==> src/rtl/shift_seq_pkg.sv <==
// Shared definitions for the shift-register sequencing controller:
// FSM state encoding and default geometry.
package shift_seq_pkg;

    localparam int DATA_W_DEF    = 4;
    localparam int SHAMT_W_DEF   = 3;
    localparam int MAX_SHIFT_DEF = 4;

    typedef enum logic [2:0] {
        IDLE,
        LOAD,
        SHIFT,
        CAPTURE,
        RESP
    } state_t;

endpackage

==> src/rtl/rr_arbiter_2.sv <==
// Two-way round-robin arbiter: the pointer picks the winner on contention
// and moves to the other requester whenever a grant is taken.
module rr_arbiter_2 (
    input  logic       clk,
    input  logic       areset,
    input  logic [1:0] req,
    input  logic       advance,
    output logic [1:0] gnt
);

    logic ptr;

    always_comb begin
        gnt = req;
        if (req == 2'b11) begin
            gnt = ptr ? 2'b10 : 2'b01;
        end
    end

    always_ff @(posedge clk or posedge areset) begin
        if (areset) begin
            ptr <= 1'b0;
        end else if (advance) begin
            ptr <= ~gnt[1];
        end
    end

endmodule

==> src/rtl/shift_seq_ctrl.sv <==
// Sequences load/shift/capture jobs from two requesters onto an external
// logical-right shift register and hands the result back with a valid/ready.
module shift_seq_ctrl
    import shift_seq_pkg::*;
#(
    parameter int DATA_W    = DATA_W_DEF,
    parameter int SHAMT_W   = SHAMT_W_DEF,
    parameter int MAX_SHIFT = MAX_SHIFT_DEF
) (
    input  logic               clk,
    input  logic               areset,
    input  logic [1:0]         req_valid,
    output logic [1:0]         req_ready,
    input  logic [DATA_W-1:0]  req_data0,
    input  logic [DATA_W-1:0]  req_data1,
    input  logic [SHAMT_W-1:0] req_shamt0,
    input  logic [SHAMT_W-1:0] req_shamt1,
    output logic               sr_load,
    output logic               sr_ena,
    output logic [DATA_W-1:0]  sr_data,
    input  logic [DATA_W-1:0]  sr_q,
    output logic               rsp_valid,
    input  logic               rsp_ready,
    output logic [DATA_W-1:0]  rsp_data,
    output logic               rsp_id,
    output logic               busy
);

    localparam logic [SHAMT_W-1:0] MAX_S = SHAMT_W'(MAX_SHIFT);

    state_t             state;
    state_t             state_nxt;
    logic [1:0]         gnt;
    logic               accept;
    logic               sel;
    logic [SHAMT_W-1:0] shamt_sel;
    logic [SHAMT_W-1:0] shamt_clamped;
    logic [DATA_W-1:0]  data_q;
    logic [SHAMT_W-1:0] cnt;
    logic               id_q;

    rr_arbiter_2 u_arb (
        .clk     (clk),
        .areset  (areset),
        .req     (req_valid),
        .advance (accept),
        .gnt     (gnt)
    );

    // Grant is only exposed in IDLE and is forced low while reset is held.
    always_comb begin
        req_ready = 2'b00;
        if (state == IDLE && !areset) begin
            req_ready = gnt;
        end
    end

    always_comb begin
        accept        = |req_ready;
        sel           = req_ready[1];
        shamt_sel     = sel ? req_shamt1 : req_shamt0;
        shamt_clamped = (shamt_sel > MAX_S) ? MAX_S : shamt_sel;
    end

    always_ff @(posedge clk or posedge areset) begin
        if (areset) begin
            state <= IDLE;
        end else begin
            state <= state_nxt;
        end
    end

    always_ff @(posedge clk or posedge areset) begin
        if (areset) begin
            data_q   <= '0;
            id_q     <= 1'b0;
            cnt      <= '0;
            rsp_data <= '0;
            rsp_id   <= 1'b0;
        end else begin
            if (accept) begin
                data_q <= sel ? req_data1 : req_data0;
                id_q   <= sel;
                cnt    <= shamt_clamped;
            end else if (state == SHIFT) begin
                cnt <= cnt - SHAMT_W'(1);
            end
            if (state == CAPTURE) begin
                rsp_data <= sr_q;
                rsp_id   <= id_q;
            end
        end
    end

    always_comb begin
        state_nxt = state;
        sr_load   = 1'b0;
        sr_ena    = 1'b0;
        sr_data   = '0;
        rsp_valid = 1'b0;
        busy      = 1'b1;
        case (state)
            IDLE: begin
                busy = 1'b0;
                if (accept) begin
                    state_nxt = LOAD;
                end
            end
            LOAD: begin
                sr_load   = 1'b1;
                sr_data   = data_q;
                state_nxt = (cnt != '0) ? SHIFT : CAPTURE;
            end
            SHIFT: begin
                sr_ena = 1'b1;
                if (cnt <= SHAMT_W'(1)) begin
                    state_nxt = CAPTURE;
                end
            end
            CAPTURE: begin
                state_nxt = RESP;
            end
            RESP: begin
                rsp_valid = 1'b1;
                if (rsp_ready) begin
                    state_nxt = IDLE;
                end
            end
            default: begin
                state_nxt = IDLE;
            end
        endcase
    end

endmodule

==> config.mk <==
export PLATFORM = asap7
export DESIGN_NAME = shift_seq_ctrl
export DESIGN_NICKNAME = d
export VERILOG_FILES = /design/src/rtl/shift_seq_pkg.sv /design/src/rtl/rr_arbiter_2.sv /design/src/rtl/shift_seq_ctrl.sv
export SDC_FILE = /design/constraint.sdc
export NUM_CORES = 1
export LEC_CHECK = 0
export BUFFER_PORTS_ARGS = -buffer_cell BUFx2_ASAP7_75t_R
export CORE_UTILIZATION = 36
export CORNER = TC
export CTS_CLUSTER_DIAMETER = 50
export CTS_CLUSTER_SIZE = 20
export DETAILED_ROUTE_END_ITERATION = 16
export HOLD_SLACK_MARGIN = 15.0
export REMOVE_ABC_BUFFERS = 1
export SLEW_MARGIN = 10
export SYNTH_ARGS = -nofsm -noshare
export SYNTH_HDL_FRONTEND = slang
export SYNTH_SLANG_ARGS = --single-unit
==> constraint.sdc <==
# times in ps, capacitances in fF
create_clock -name clk -period 744 [get_ports clk]
set_clock_uncertainty 20 [all_clocks]
set_input_delay 74.4 -clock clk [delete_from_list [all_inputs] [get_ports clk]]
set_output_delay 74.4 -clock clk [all_outputs]
set_load 5 [all_outputs]
==> asap7_excerpts/config.mk <==
# Some lines of asap7/config.mk
# The design's config.mk overrides what is set with ?=.
export DONT_USE_CELLS          = *x1p*_ASAP7* *xp*_ASAP7*
export DONT_USE_CELLS          += SDF* ICG*
export IO_PLACER_H             ?= M4
export IO_PLACER_V             ?= M5
export MIN_ROUTING_LAYER       ?= M2
export MIN_CLK_ROUTING_LAYER   ?= M4
export MAX_ROUTING_LAYER       ?= M7
==> asap7_excerpts/tech.lef <==
# Some lines of asap7/lef/asap7_tech_1x_201209.lef
LAYER M1
  TYPE ROUTING ;
  DIRECTION VERTICAL ;
  PITCH 0.036 ;
  WIDTH 0.018 ;
END M1
LAYER M2
  TYPE ROUTING ;
  DIRECTION HORIZONTAL ;
  WIDTH 0.018 ;
  PITCH 0.045 0.036 ;
END M2
LAYER M3
  TYPE ROUTING ;
  DIRECTION VERTICAL ;
  PITCH 0.036 ;
  WIDTH 0.018 ;
END M3
LAYER M4
  TYPE ROUTING ;
  DIRECTION HORIZONTAL ;
  PITCH 0.048 ;
  WIDTH 0.024 ;
END M4
LAYER M5
  TYPE ROUTING ;
  DIRECTION VERTICAL ;
  PITCH 0.048 ;
  WIDTH 0.024 ;
END M5
LAYER M6
  TYPE ROUTING ;
  DIRECTION HORIZONTAL ;
  PITCH 0.064 ;
  WIDTH 0.032 ;
END M6
LAYER M7
  TYPE ROUTING ;
  DIRECTION VERTICAL ;
  PITCH 0.064 ;
  WIDTH 0.032 ;
  TYPE ROUTING ;
  DIRECTION VERTICAL ;
END M7
# Some lines of asap7/lef/asap7sc7p5t_28_R_1x_220121a.lef
SITE asap7sc7p5t
  CLASS CORE ;
  SIZE 0.054 BY 0.270 ;
END asap7sc7p5t
==> asap7_excerpts/setRC.tcl <==
# Some lines of asap7/setRC.tcl
# kohm/um and fF/um, for estimates until the routed wires are extracted.
set_layer_rc -layer M2 -resistance 4.62311E-02 -capacitance 1.84542E-01
set_layer_rc -layer M3 -resistance 3.63251E-02 -capacitance 1.53955E-01
set_layer_rc -layer M4 -resistance 2.03083E-02 -capacitance 1.89434E-01
set_layer_rc -layer M5 -resistance 1.93005E-02 -capacitance 1.71593E-01
set_layer_rc -layer M6 -resistance 1.18619E-02 -capacitance 1.76146E-01
set_layer_rc -layer M7 -resistance 1.25311E-02 -capacitance 1.47030E-01
set_wire_rc -signal -resistance 3.23151E-02 -capacitance 1.73323E-01
set_wire_rc -clock -resistance 5.13971E-02 -capacitance 1.44549E-01
==> asap7_excerpts/cells.lib <==
/* Excerpt of the cell library that the flow read, with its values unchanged. It holds, for a
   selection of cell families, the type with the most total area after synthesis (run 1). It also
   covers part of the worst setup path after synthesis (run 1). Delay tables are given for some arcs
   of that path, cut to the rows and columns near its slews and loads. Units and nominal conditions,
   the same in each file, are given once. Other cells, attributes and tables are omitted. */
/* asap7/lib/NLDM/asap7sc7p5t_AO_RVT_TT_nldm_211120.lib.gz */
library (asap7sc7p5t_AO_RVT_TT_nldm_211120) {
  delay_model : table_lookup;
  capacitive_load_unit (1,ff);
  leakage_power_unit : "1pW";
  time_unit : "1ps";
  voltage_unit : "1V";
  input_threshold_pct_fall : 50;
  input_threshold_pct_rise : 50;
  nom_temperature : 25;
  nom_voltage : 0.7;
  output_threshold_pct_fall : 50;
  output_threshold_pct_rise : 50;
  slew_lower_threshold_pct_fall : 10;
  slew_lower_threshold_pct_rise : 10;
  slew_upper_threshold_pct_fall : 90;
  slew_upper_threshold_pct_rise : 90;
  operating_conditions (PVT_0P7V_25C) {
    process : 1;
    temperature : 25;
    voltage : 0.7;
  }
  cell (AOI21x1_ASAP7_75t_R) {
    area : 0.11664;
    leakage_power () {
      value : 126.959;
    }
    pin (Y) {
      direction : output;
      function : "(!A1 * !B) + (!A2 * !B)";
    }
    pin (A1) {
      direction : input;
      capacitance : 1.11252;
    }
    pin (A2) {
      direction : input;
      capacitance : 0.963289;
    }
    pin (B) {
      direction : input;
      capacitance : 1.13437;
    }
  }
}
/* asap7/lib/NLDM/asap7sc7p5t_INVBUF_RVT_TT_nldm_220122.lib.gz */
library (asap7sc7p5t_INVBUF_RVT_TT_nldm_211120) {
  lu_table_template (delay_template_7x7_x1) {
    variable_1 : input_net_transition;
    variable_2 : total_output_net_capacitance;
  }
  cell (INVx1_ASAP7_75t_R) {
    area : 0.04374;
    leakage_power () {
      value : 51.1588;
    }
    pin (Y) {
      direction : output;
      function : "!A";
      timing () {
        related_pin : "A";
        timing_sense : negative_unate;
        timing_type : combinational;
        cell_rise (delay_template_7x7_x1) {
          index_1 ("5, 10");
          index_2 ("5.76, 11.52, 23.04, 46.08");
          values ( \
            "26.9756, 49.6911, 95.0852, 185.841", \
            "28.738, 51.4415, 96.774, 187.526" \
          );
        }
      }
    }
    pin (A) {
      direction : input;
      capacitance : 0.619928;
    }
  }
}
/* asap7/lib/NLDM/asap7sc7p5t_SEQ_RVT_TT_nldm_220123.lib */
library (asap7sc7p5t_SEQ_RVT_TT_nldm_220123) {
  cell (DFFASRHQNx1_ASAP7_75t_R) {
    area : 0.37908;
    leakage_power () {
      value : 288.555;
    }
    pin (QN) {
      direction : output;
      function : "IQN";
    }
    pin (CLK) {
      direction : input;
      capacitance : 0.462899;
    }
    pin (D) {
      direction : input;
      capacitance : 0.561679;
    }
    pin (RESETN) {
      direction : input;
      capacitance : 0.73979;
    }
    pin (SETN) {
      direction : input;
      capacitance : 1.07945;
    }
    ff (IQN,IQNN) {
      clear : "!SETN";
      clocked_on : "CLK";
      next_state : "!D";
      preset : "!RESETN";
    }
  }
}
/* asap7/lib/NLDM/asap7sc7p5t_SIMPLE_RVT_TT_nldm_211120.lib.gz */
library (asap7sc7p5t_SIMPLE_RVT_TT_nldm_211120) {
  lu_table_template (delay_template_7x7_x1) {
    variable_1 : input_net_transition;
    variable_2 : total_output_net_capacitance;
  }
  cell (AND2x2_ASAP7_75t_R) {
    area : 0.08748;
    pin (Y) {
      direction : output;
      function : "(A * B)";
      timing () {
        related_pin : "A";
        timing_sense : positive_unate;
        timing_type : combinational;
        cell_rise (delay_template_7x7_x1) {
          index_1 ("10, 20, 40, 80");
          index_2 ("2.88, 5.76, 11.52");
          values ( \
            "24.452, 30.7625, 42.4974", \
            "26.7769, 33.0713, 44.8158", \
            "30.6699, 37.0588, 48.8393", \
            "36.3332, 42.7729, 54.6231" \
          );
        }
      }
    }
    pin (A) {
      direction : input;
      capacitance : 0.483326;
    }
    pin (B) {
      direction : input;
      capacitance : 0.526322;
    }
  }
  cell (AND3x1_ASAP7_75t_R) {
    area : 0.08748;
    leakage_power () {
      value : 100.76;
    }
    pin (Y) {
      direction : output;
      function : "(A * B * C)";
      timing () {
        related_pin : "B";
        timing_sense : positive_unate;
        timing_type : combinational;
        cell_rise (delay_template_7x7_x1) {
          index_1 ("40, 80, 160, 320");
          index_2 ("1.44, 2.88");
          values ( \
            "34.1009, 40.6426", \
            "39.9638, 46.6283", \
            "48.1499, 54.9234", \
            "59.7234, 66.812" \
          );
        }
      }
    }
    pin (A) {
      direction : input;
      capacitance : 0.589755;
    }
    pin (B) {
      direction : input;
      capacitance : 0.553015;
    }
    pin (C) {
      direction : input;
      capacitance : 0.55229;
    }
  }
}
==> Yosys cells after proc, flatten, opt, wreduce, memory -nomap -nowiden <==
Cells that the tools add are included.
Widths: inputs -> output; s select.
{ "totals": {"register_bits": 17, "out_inout_bits": 15, "wordCells": 44} }
{ "classes": {"n_lt_le_gt_ge": 2, "addsub": 1, "mux": 18, "n_reduce_logical": 7, "eq_ne": 8, "bitwise": 1} }
{ "ops": {"columns": ["op", "n"], "rows": [
  ["$mux 3", 7],
  ["$pmux 3 s5", 1],
  ["$mux 4", 2],
  ["$eq 3x2->1 const B", 2],
  ["$mux 2", 3],
  ["$mux 1", 5],
  ["$ne 2x2->1 const B", 2],
  ["$eq 3x1->1 const B", 1],
  ["$eq 3x3->1 const B", 1],
  ["$gt 3x3->1 const B", 1],
  ["$le 3x1->1 const B", 1],
  ["$logic_not 3->1", 1],
  ["$reduce_and 3->1", 1],
  ["$reduce_bool 3->1", 1],
  ["$sub 3x1->3 const B", 1],
  ["$eq 2x2->1 const B", 1],
  ["$ne 2x1->1 const B", 1],
  ["$reduce_bool 2->1", 1],
  ["$reduce_or 2->1", 1],
  ["$logic_and 1x1->1", 1],
  ["$logic_not 1->1", 1],
  ["$not 1->1", 1]
]} }

==> Logic depth before layout (Yosys ltp) <==
Gate-level depths: netlist (run 1).
{ "depth": {"word_depth": 7, "depth_mapped": 7} }

==> Modules after synthesis <==
From an unflattened synthesis (run 1), not the netlist that was laid out.
{ "unflattened": {"hier_cells": 119, "area_unflattened_um2": 15.615} }
{ "modules_own_cells": {"columns": ["module", "n_inst", "cells_per_inst", "area_each_um2", "seq_area_each_um2"], "rows": [
  ["shift_seq_ctrl", 1, 109, 14.434, 6.065],
  ["rr_arbiter_2", 1, 10, 1.181, 0.379]
]} }

==> Least setup slack after synthesis (run 1) <==
Ideal clock, no wire load.
{ "synth_path": {"kind": "input to output", "start": "input port areset", "end": "output port req_ready[0]", "slack_ps": 433.1, "stages": 3, "t_arrival_ps": 216.5, "cell_sequence": "INVx1 > AND3x1 > AND2x2"} }
{ "synth_between": {"elab_chain_cells": 3} }
{ "synth_lines": {"columns": ["element", "line", "rtl"], "rows": [
  ["start: declaration", "shift_seq_ctrl.sv:11", "input logic areset,"],
  ["$logic_not 1->1 (no source line)", null, null],
  ["$logic_and 1x1->1", "shift_seq_ctrl.sv:53", "if (state == IDLE && !areset) begin"],
  ["$mux 2", "shift_seq_ctrl.sv:53", null],
  ["end: declaration", "shift_seq_ctrl.sv:13", "output logic [1:0] req_ready,"]
]} }
Every way passes these cells.

==> Worst setup path in the final report (run 1) <==
{ "layout_path": {"start": "register state[0]", "end": "output port req_ready[1]"} }
{ "layout_between": {"elab_chain_cells": 3} }
{ "layout_lines": {"columns": ["element", "line", "rtl"], "rows": [
  ["start: declaration", "shift_seq_ctrl.sv:31", "state_t state;"],
  ["start signal: assignment", "shift_seq_ctrl.sv:69", "state <= state_nxt;"],
  ["$logic_not 3->1", "shift_seq_ctrl.sv:53", null],
  ["$logic_and 1x1->1", "shift_seq_ctrl.sv:53", null],
  ["$mux 2", "shift_seq_ctrl.sv:53", null]
]} }
Every way passes these cells.

==> Use of the excerpt's cells after synthesis (run 1) <==
{ "synth_cell_usage": {"columns": ["cell_type", "n", "total_area_um2"], "rows": [
  ["DFFASRHQNx1", 17, 6.444],
  ["AOI21x1", 7, 0.816],
  ["INVx1", 16, 0.700],
  ["AND3x1", 7, 0.612],
  ["AND2x2", 4, 0.350],
  ["types not in the excerpt (22)", 56, 5.978],
  ["total", 107, 14.901]
]} }

==> Worst setup path after synthesis (run 1), arc by arc <==
Ideal clock, no wire load.
{ "synth_launch": {"kind": "input to output", "port_arrival_ps": 74.4} }
{ "synth_arcs": {"columns": ["cell_type", "pins", "edges", "in_slew_ps", "output_load_fF", "arc_delay_ps"], "rows": [
  ["INVx1", "A to Y", "fall to rise", 0.0, 14.38, 59.2],
  ["AND3x1", "B to Y", "rise to rise", 127.4, 2.46, 49.6],
  ["AND2x2", "A to Y", "rise to rise", 29.4, 5.00, 33.3]
]} }
{ "synth_path_end": {"t_arrival_ps": 216.5, "t_required_ps": 649.6, "slack_ps": 433.1} }

==> results of run 1 <==
-- power by group --
group | total (mW) | internal, mW | switching, mW
combinational | 0.0972 | 0.0419 | 0.0553
sequential | 0.0598 | 0.0469 | 0.0129
clock | 0.0135 | 0.00549 | 0.00803
-- cell usage after synthesis (all sizes together) --
library cell and count:
TIEHI 1, AND2 4, AOI21 7, AND5 1, AOI22 4, DFFASRHQN 17
AO32 1, NAND2 6, NOR2 5, OR3 7, AO21 2, OA211 4
AND3 8, AOI211 1, INV 18, OA21 6, XNOR2 1, BUF 3
OAI21 2, OR4 1, AO22 1, OR2 5, AND4 2
-- cells by family after synthesis --
family	count (synthesis)	synth area share
simple gates	39	0.2436
compound gates	28	0.2221
buf+inv	21	0.08806
flops	17	0.4325
xor+xnor	1	0.01076
other cells	1	0.002935
-- layout make-up --
class | count | share of cell area
repair buffers | 37 | 0.1379
flip-flops and latches | 17 | 0.3294
well taps | 46 | 0.06855
inverters | 18 | 0.04844
clock buffers | 4 | 0.01490
multi-input cells | 68 | 0.3629
tie cells | 17 | 0.03800
-- through the flow --
step	cells	hold WS (ps)	setup slack, ps
5_1_grt	207	29.36	324.6
3_3_place_gp	203	37.92	376.7
4_1_cts	207	29.99	333.6
3_5_place_dp	203	37.08	373.3
2_1_floorplan	120	34.55	423.6
6_report	207	30.69	335.5
-- worst max-delay path: stages (launching register included) --
cell and delay, ps:
DFFASRHQNx1 85, AND3x4 43, INVx5 9, OR4x1 78
INVx8 21, BUFx2 31
-- final timing paths --
kind	startpoint	end	slack, ps	depth (start not counted)
worst max-delay path	state[0]	req_ready[1]	335	5
worst min-delay path	req_data0[3]	data_q[3]	31	3
worst max register to register	state[0]	cnt[0]	420	6
worst min register to register	rsp_id	rsp_id	36	1
max in group asynchronous	areset	data_q[2]	622	2
min in group asynchronous	areset	data_q[3]	48	2
-- per-layer routing --
metal	vias to the layer above	share of wire	routed length (um)	global-route usage
M1	453	-	-	-
M2	598	0.38	112	0.1158
M3	59	0.46	135	0.09958
M7	-	0	0	0
M5	0	0.041	12	0.02016
M6	0	0	0	0
M4	16	0.11	33	0.02941
-- flip-flops by register name, indices dropped and copies added (netlist names) --
register	cells
data_q	4
u_arb.ptr	1
cnt	3
state	3
rsp_data	4
id_q	1
rsp_id	1
==> results.yml, run 1 <==
detailed_routing:
  firstDrtPassIters: 2
  wl_per_cell_um: 1.420
  viasPerCell: 5.440
  vias: 1126
  ant_nets: 0
  drtIter0Drc: 9
  drc: 0
  totalWireLength_um: 294
global_routing:
  gr-total-overflow: 0
  grt_pass1_vias: 1039
  grt_max_degree: 22
  grt_pass1_wl_um: 475
  grt_use_total: 0.05364
logic_synthesis:
  synth_top_area_cell: "DFFASRHQNx1"
  synth_top_area_share: 0.4325
  synthTopCellsByArea: "DFFASRHQNx1 43%, AOI21x1 5.5%, INVx1 4.7%, AND3x1 4.1%, OA21x2 4.1%"
  ys_warn_count: 1
  seq_area_frac_synth: 0.4325
  netlist_area_um2: 14.90
  synth.distinct_cells: 27
  syn_inst: 107
  ys_ff_latch: 17
  avgSynthCellArea_um2: 0.1393
clock_tree:
  cts_resized: 0
  root_buffer: "BUFx2"
  clkTransAtPathRegs_ps: 29
  insertion_delay_ps: 43
  clk_path_buf_depth: 2
  cts.sink_count: 17
  postCtsHoldBufs: 0
  cts_buffers: 3
  htreeDepth: 1
  cts_tree: "done"
  postCtsSetupRepairBufs: 0
sta:
  fmax_mhz: 2448
  slew_headroom: 0.4903
  finalSetupViolations: 0
  worstMarginPinSlew_ps: 163.1
  rsz0062_at_grt: "no"
  fin_crit_sh: 0.5491
  finalMaxSlewViolations: 0
  min_period_ps: 408.5
  finalHoldViolations: 0
  setup_tns_ps: 0
final_layout:
  stdcell_area_um2: 19.57
  seq_area_um2: 6.444
  multi_input_area_um2: 7.100
  n_fill_cell: 225
  utilization: 0.4945
  final_cell_mix: "41 x BUFx2, 17 x DFFASRHQNx1, 17 x TIEHIx1"
  synthToLayoutAreaGrowth_pct: 31.31
  final_nets: 185
  drive_gt1_frac: 0.4099
  final_common_cell: "BUFx2"
  antenna_cells: 0
placement:
  dpl-instance-area_um2: 19.27
  gp_congestion: 0.5019
  place_hpwl_um: 241.5
  io_buffers: 37
worst_setup_path:
  critPathLaunchType: "register"
  worst_ep_arrival_time_ps: 314
  cp.required_ps: 650
  worstSetupPathType: "reg -> out"
  cp-end-kind: "output pin"
  worst-path-max-fanout: 8
floorplan:
  core_um2: 39.57
  fp.dieW_um: 8.433
  dieArea_um2: 71.12
  rows: 23
  io_pins: 38
  start_util: 0.3766
  die_h_um: 8.433
job:
  max_cap_viol_count: 0
power_and_ir_drop:
  power_mw: 0.1706
  leakage_nw: 13.21
  irDropWorstVdd_mv: 1.871
  power_density_nw_per_um2: 8719
run_status:
  status: "completed"
worst_hold_path:
  holdCritPathClass: "in -> reg"
No activity file was read; power rests on OpenSTA's default activity.
==> run 2, diff against run 1 <==
Clock period 744 ps to 385 ps, I/O delays scaled along.
==> run 2 against run 1 <==
  * Power grew 110%
  * Combinational power grew 110%
  * Largest power group unchanged
  * Highest routed layer unchanged
  * First-iteration DRC count grew to 2.6 times the previous value
==> results.yml, run 2 (synthesis results as in run 1) <==
power_and_ir_drop:
  power_density_nw_per_um2: 16230
  irDropWorstVdd_mv: 4.538
  leakage_nw: 15.35
sta:
  finalMaxSlewViolations: 0
  fin_crit_sh: 0.9676
  finalSetupViolations: 0
  rsz0062_at_grt: "no"
  slew_headroom: 0.6579
  worstMarginPinSlew_ps: 109.5
  setup_tns_ps: 0
  fmax_mhz: 2684
  hold_ws_ps: 19.84
  min_period_ps: 372.5
  finalHoldViolations: 0
job:
  max_cap_viol_count: 0
placement:
  io_buffers: 37
  place_hpwl_um: 250.2
  dp_cells: 204
  gp_congestion: 0.4991
floorplan:
  die_h_um: 8.433
  fp.dieW_um: 8.433
  core_um2: 39.57
  rows: 23
  dieArea_um2: 71.12
  start_util: 0.3766
  io_pins: 38
detailed_routing:
  drc: 0
  firstDrtPassIters: 2
  totalWireLength_um: 329
  wl_per_cell_um: 1.406
  drtIter0Drc: 23
  vias: 1274
  viasPerCell: 5.444
  ant_nets: 0
final_layout:
  drive_gt1_frac: 0.4947
  synthToLayoutAreaGrowth_pct: 45.50
  final_common_cell: "BUFx2"
  final_cell_mix: "66 x BUFx2, 17 x DFFASRHQNx1, 17 x TIEHIx1"
  final_nets: 212
  top_regs: "data_q (4), rsp_data (4)"
  final_cells: 234
  antenna_cells: 0
clock_tree:
  root_buffer: "BUFx2"
  htreeDepth: 1
  clk_path_buf_depth: 2
  cts_tree: "done"
  cts.sink_count: 17
  insertion_delay_ps: 45
  cts_buffers: 3
  clkTransAtPathRegs_ps: 32
  postCtsSetupRepairBufs: 0
worst_hold_path:
  holdCritPathClass: "in -> reg"
global_routing:
  grt_use_total: 0.06176
  grt_pass1_wl_um: 546
  gr-total-overflow: 0
  grt_pass1_vias: 1270
  grt_max_degree: 13
worst_setup_path:
  worstSetupPathType: "reg -> out"
  critPathLaunchType: "register"
  cp-end-kind: "output pin"
  worst_ep_arrival_time_ps: 314
  worst-path-max-fanout: 8
  cp.required_ps: 327
run_status:
  status: "completed"
[run 2: area by class of cell]
class	count	area [um2]
Inverter	18	0.9477
Multi-Input combinational cell	68	7.100
Fill cell	233	17.89
Clock buffer	4	0.4228
Sequential cell	17	6.444
Tap cell	46	1.341
Tie cell	17	0.7436
Timing Repair Buffer	64	4.680
[run 2: layer usage]
layer	routed length, um	global-route usage
M2	120	0.1245
M3	158	0.1218
M4	34	0.03001
M5	16	0.02773
M6	0	0
M7	0	0
[run 2: path summary, 6_finish.rpt]
| kind | from | to | slack (ps) | depth (start not counted) |
|---|---|---|---|---|
| max in group asynchronous | areset | rsp_data[3] | 254 | 5 |
| max reg2reg | state[0] | data_q[1] | 59 | 7 |
| min in group asynchronous | areset | u_arb.ptr | 21 | 4 |
| min reg2reg | id_q | id_q | 36 | 1 |
| min | req_shamt1[2] | cnt[0] | 20 | 4 |
| max | state[0] | req_ready[1] | 12 | 5 |
[run 2: critical path: stages, from the launching register on]
cell and delay [ps]:
DFFASRHQNx1 85, AND3x4 42, INVx5 9, OR4x1 76, INVx8 21, BUFx2 31
[run 2: timing repair]
item                                   4_1_cts  5_1_grt
endpoints found under the hold margin       16        0
gates resized for setup                      0        0
hold buffers                                26        0
[run 2: where the power goes]
group	internal, mW	switching [mW]
clock	0.0189	0.0169
sequential	0.0906	0.0250
combinational	0.0898	0.111
total	0.199	0.152
[run 2: stage by stage]
| step | worst slack, ps | total power, mW | utilization | cell area (um2) |
|---|---|---|---|---|
| 2_1_floorplan | 73.19 | 0.2661 | - | 15.24 |
| 3_3_place_gp | 69.46 | 0.3057 | 0.4893 | 19.36 |
| 3_5_place_dp | 66.74 | 0.3071 | 0.4893 | 19.36 |
| 4_1_cts | 11.49 | 0.3535 | 0.5479 | 21.68 |
| 5_1_grt | 2.424 | 0.3650 | 0.5479 | 21.68 |
| 6_report | 12.48 | 0.3518 | 0.5479 | 21.68 |
==> run 3, diff against run 2 <==
Settings changed: ABC_AREA set to 0, CELL_PAD_IN_SITES_DETAIL_PLACEMENT set to 2, CELL_PAD_IN_SITES_GLOBAL_PLACEMENT set to 2, CORE_UTILIZATION 36 to 32, PLACE_DENSITY_LB_ADDON set to 0.1.
==> run 3 against run 2 <==
  * Power is 1.4% higher
  * Sequential power about the same
  * Clock power increased by 2%
  * Flip-flop and latch count did not move
  * Sequential share of layout area decreased by 0.18 points
  * Cell count up 1.3%
  * Combinational power grew 2%
  * Worst hold slack gained 0.45 ps
  * Global-route usage is 0.93 points higher
  * Die area is 9.5% higher
  * Critical path type unchanged
==> results.yml, run 3 (synthesis results as in run 1) <==
run_status:
  status: "completed"
placement:
  dpl-instance-area_um2: 19.42
  dp_cells: 206
  gp_congestion: 0.4921
  io_buffers: 37
  place_hpwl_um: 294.9
clock_tree:
  root_buffer: "BUFx2"
  postCtsSetupRepairBufs: 0
  clkTransAtPathRegs_ps: 34
  cts_tree: "done"
  cts_resized: 0
  postCtsHoldBufs: 27
  cts.sink_count: 17
  insertion_delay_ps: 46
  clk_path_buf_depth: 2
  htreeDepth: 1
  cts_buffers: 3
sta:
  slew_headroom: 0.6597
  fin_crit_sh: 0.9752
  min_period_ps: 375.4
  rsz0062_at_grt: "no"
  finalHoldViolations: 0
  finalSetupViolations: 0
  worstMarginPinSlew_ps: 108.9
  setup_tns_ps: 0
  fmax_mhz: 2664
  finalMaxSlewViolations: 0
worst_setup_path:
  worst_ep_arrival_time_ps: 317
  worst-path-max-fanout: 8
  cp_slowest_cell: "DFFASRHQNx1"
  worstSetupPathType: "reg -> out"
  critPathLaunchType: "register"
  cp.required_ps: 327
  cp-end-kind: "output pin"
  critical_path.max_stage_delay_ps: 87
  crit_chain: "AND3x4, INVx5, OR4x1, INVx8, BUFx2"
  rrSetupSlack_ps: 56
floorplan:
  die_h_um: 8.823
  rows: 24
  core_um2: 43.74
  dieArea_um2: 77.85
  fp.dieW_um: 8.823
  io_pins: 38
  start_util: 0.3407
power_and_ir_drop:
  leakage_nw: 15.42
  power_mw: 0.3567
  power_density_nw_per_um2: 16350
  irDropWorstVdd_mv: 2.424
global_routing:
  grt_pass1_wl_um: 687
  gr-total-overflow: 0
  grt_use_total: 0.07103
  grt_max_degree: 16
  grt_pass1_vias: 1414
detailed_routing:
  ant_nets: 0
  drc: 0
  vias: 1344
  wl_per_cell_um: 1.802
  viasPerCell: 5.671
  firstDrtPassIters: 2
  drtIter0Drc: 16
  totalWireLength_um: 427
worst_hold_path:
  holdCritPathClass: "in -> reg"
final_layout:
  final_nets: 213
  drive_gt1_frac: 0.4974
  top_regs: "data_q (4), rsp_data (4)"
  final_cells: 237
  final_cell_mix: "67 x BUFx2, 17 x DFFASRHQNx1, 17 x TIEHIx1"
  antenna_cells: 0
  stdcell_area_um2: 21.81
  synthToLayoutAreaGrowth_pct: 46.38
  final_common_cell: "BUFx2"
  utilization: 0.4987
job:
  max_cap_viol_count: 0
==> run 3: per-stage QoR <==
step | setup WS (ps) | hold slack (ps)
global route | 1.328 | 18.31
global placement | 69.24 | 35.59
CTS | 10.85 | 19.77
detailed placement | 66.20 | 35.83
floorplan | 73.19 | 28.64
finish | 9.558 | 20.28
==> run 3: layout make-up <==
type,instances,area (um2)
fill,337,21.93
multi-input combinational,68,7.100
sequential,17,6.444
timing repair buffer,65,4.753
tap,48,1.400
inverter,18,0.9477
tie,17,0.7436
clock buffer,4,0.4228
==> run 3: power by group <==
| part | internal [mW] | leakage, nW | switching (mW) | total, mW |
|---|---|---|---|---|
| sequential | 0.0906 | 3.08 | 0.0253 | 0.116 |
| combinational | 0.0900 | 11.8 | 0.114 | 0.204 |
| clock | 0.0189 | 0.512 | 0.0175 | 0.0364 |
==> run 3: worst paths after layout <==
path                       startpoint           end  cells after the start
min in group asynchronous      areset     data_q[3]                      5
max in group asynchronous      areset        cnt[2]                      5
hold / removal                sr_q[0]   rsp_data[0]                      4
hold reg to reg                rsp_id        rsp_id                      1
setup / recovery             state[0]  req_ready[1]                      5
setup reg to reg             state[0]     data_q[2]                      7
==> run 3: critical path: cells and delay by family (launching register included) <==
family / cells / cell delay (ps)
buffers and inverters: 3 / 63
DFF: 1 / 87
and+or+nand+nor: 2 / 120
==> run 3: metal layers <==
metal | wire length (um) | track usage | part of all wire
M2 | 157 | 0.1364 | 0.37
M7 | 0 | 0 | 0
M3 | 226 | 0.1582 | 0.53
M6 | 0 | 0 | 0
M5 | 19 | 0.02506 | 0.044
M4 | 24 | 0.02235 | 0.056
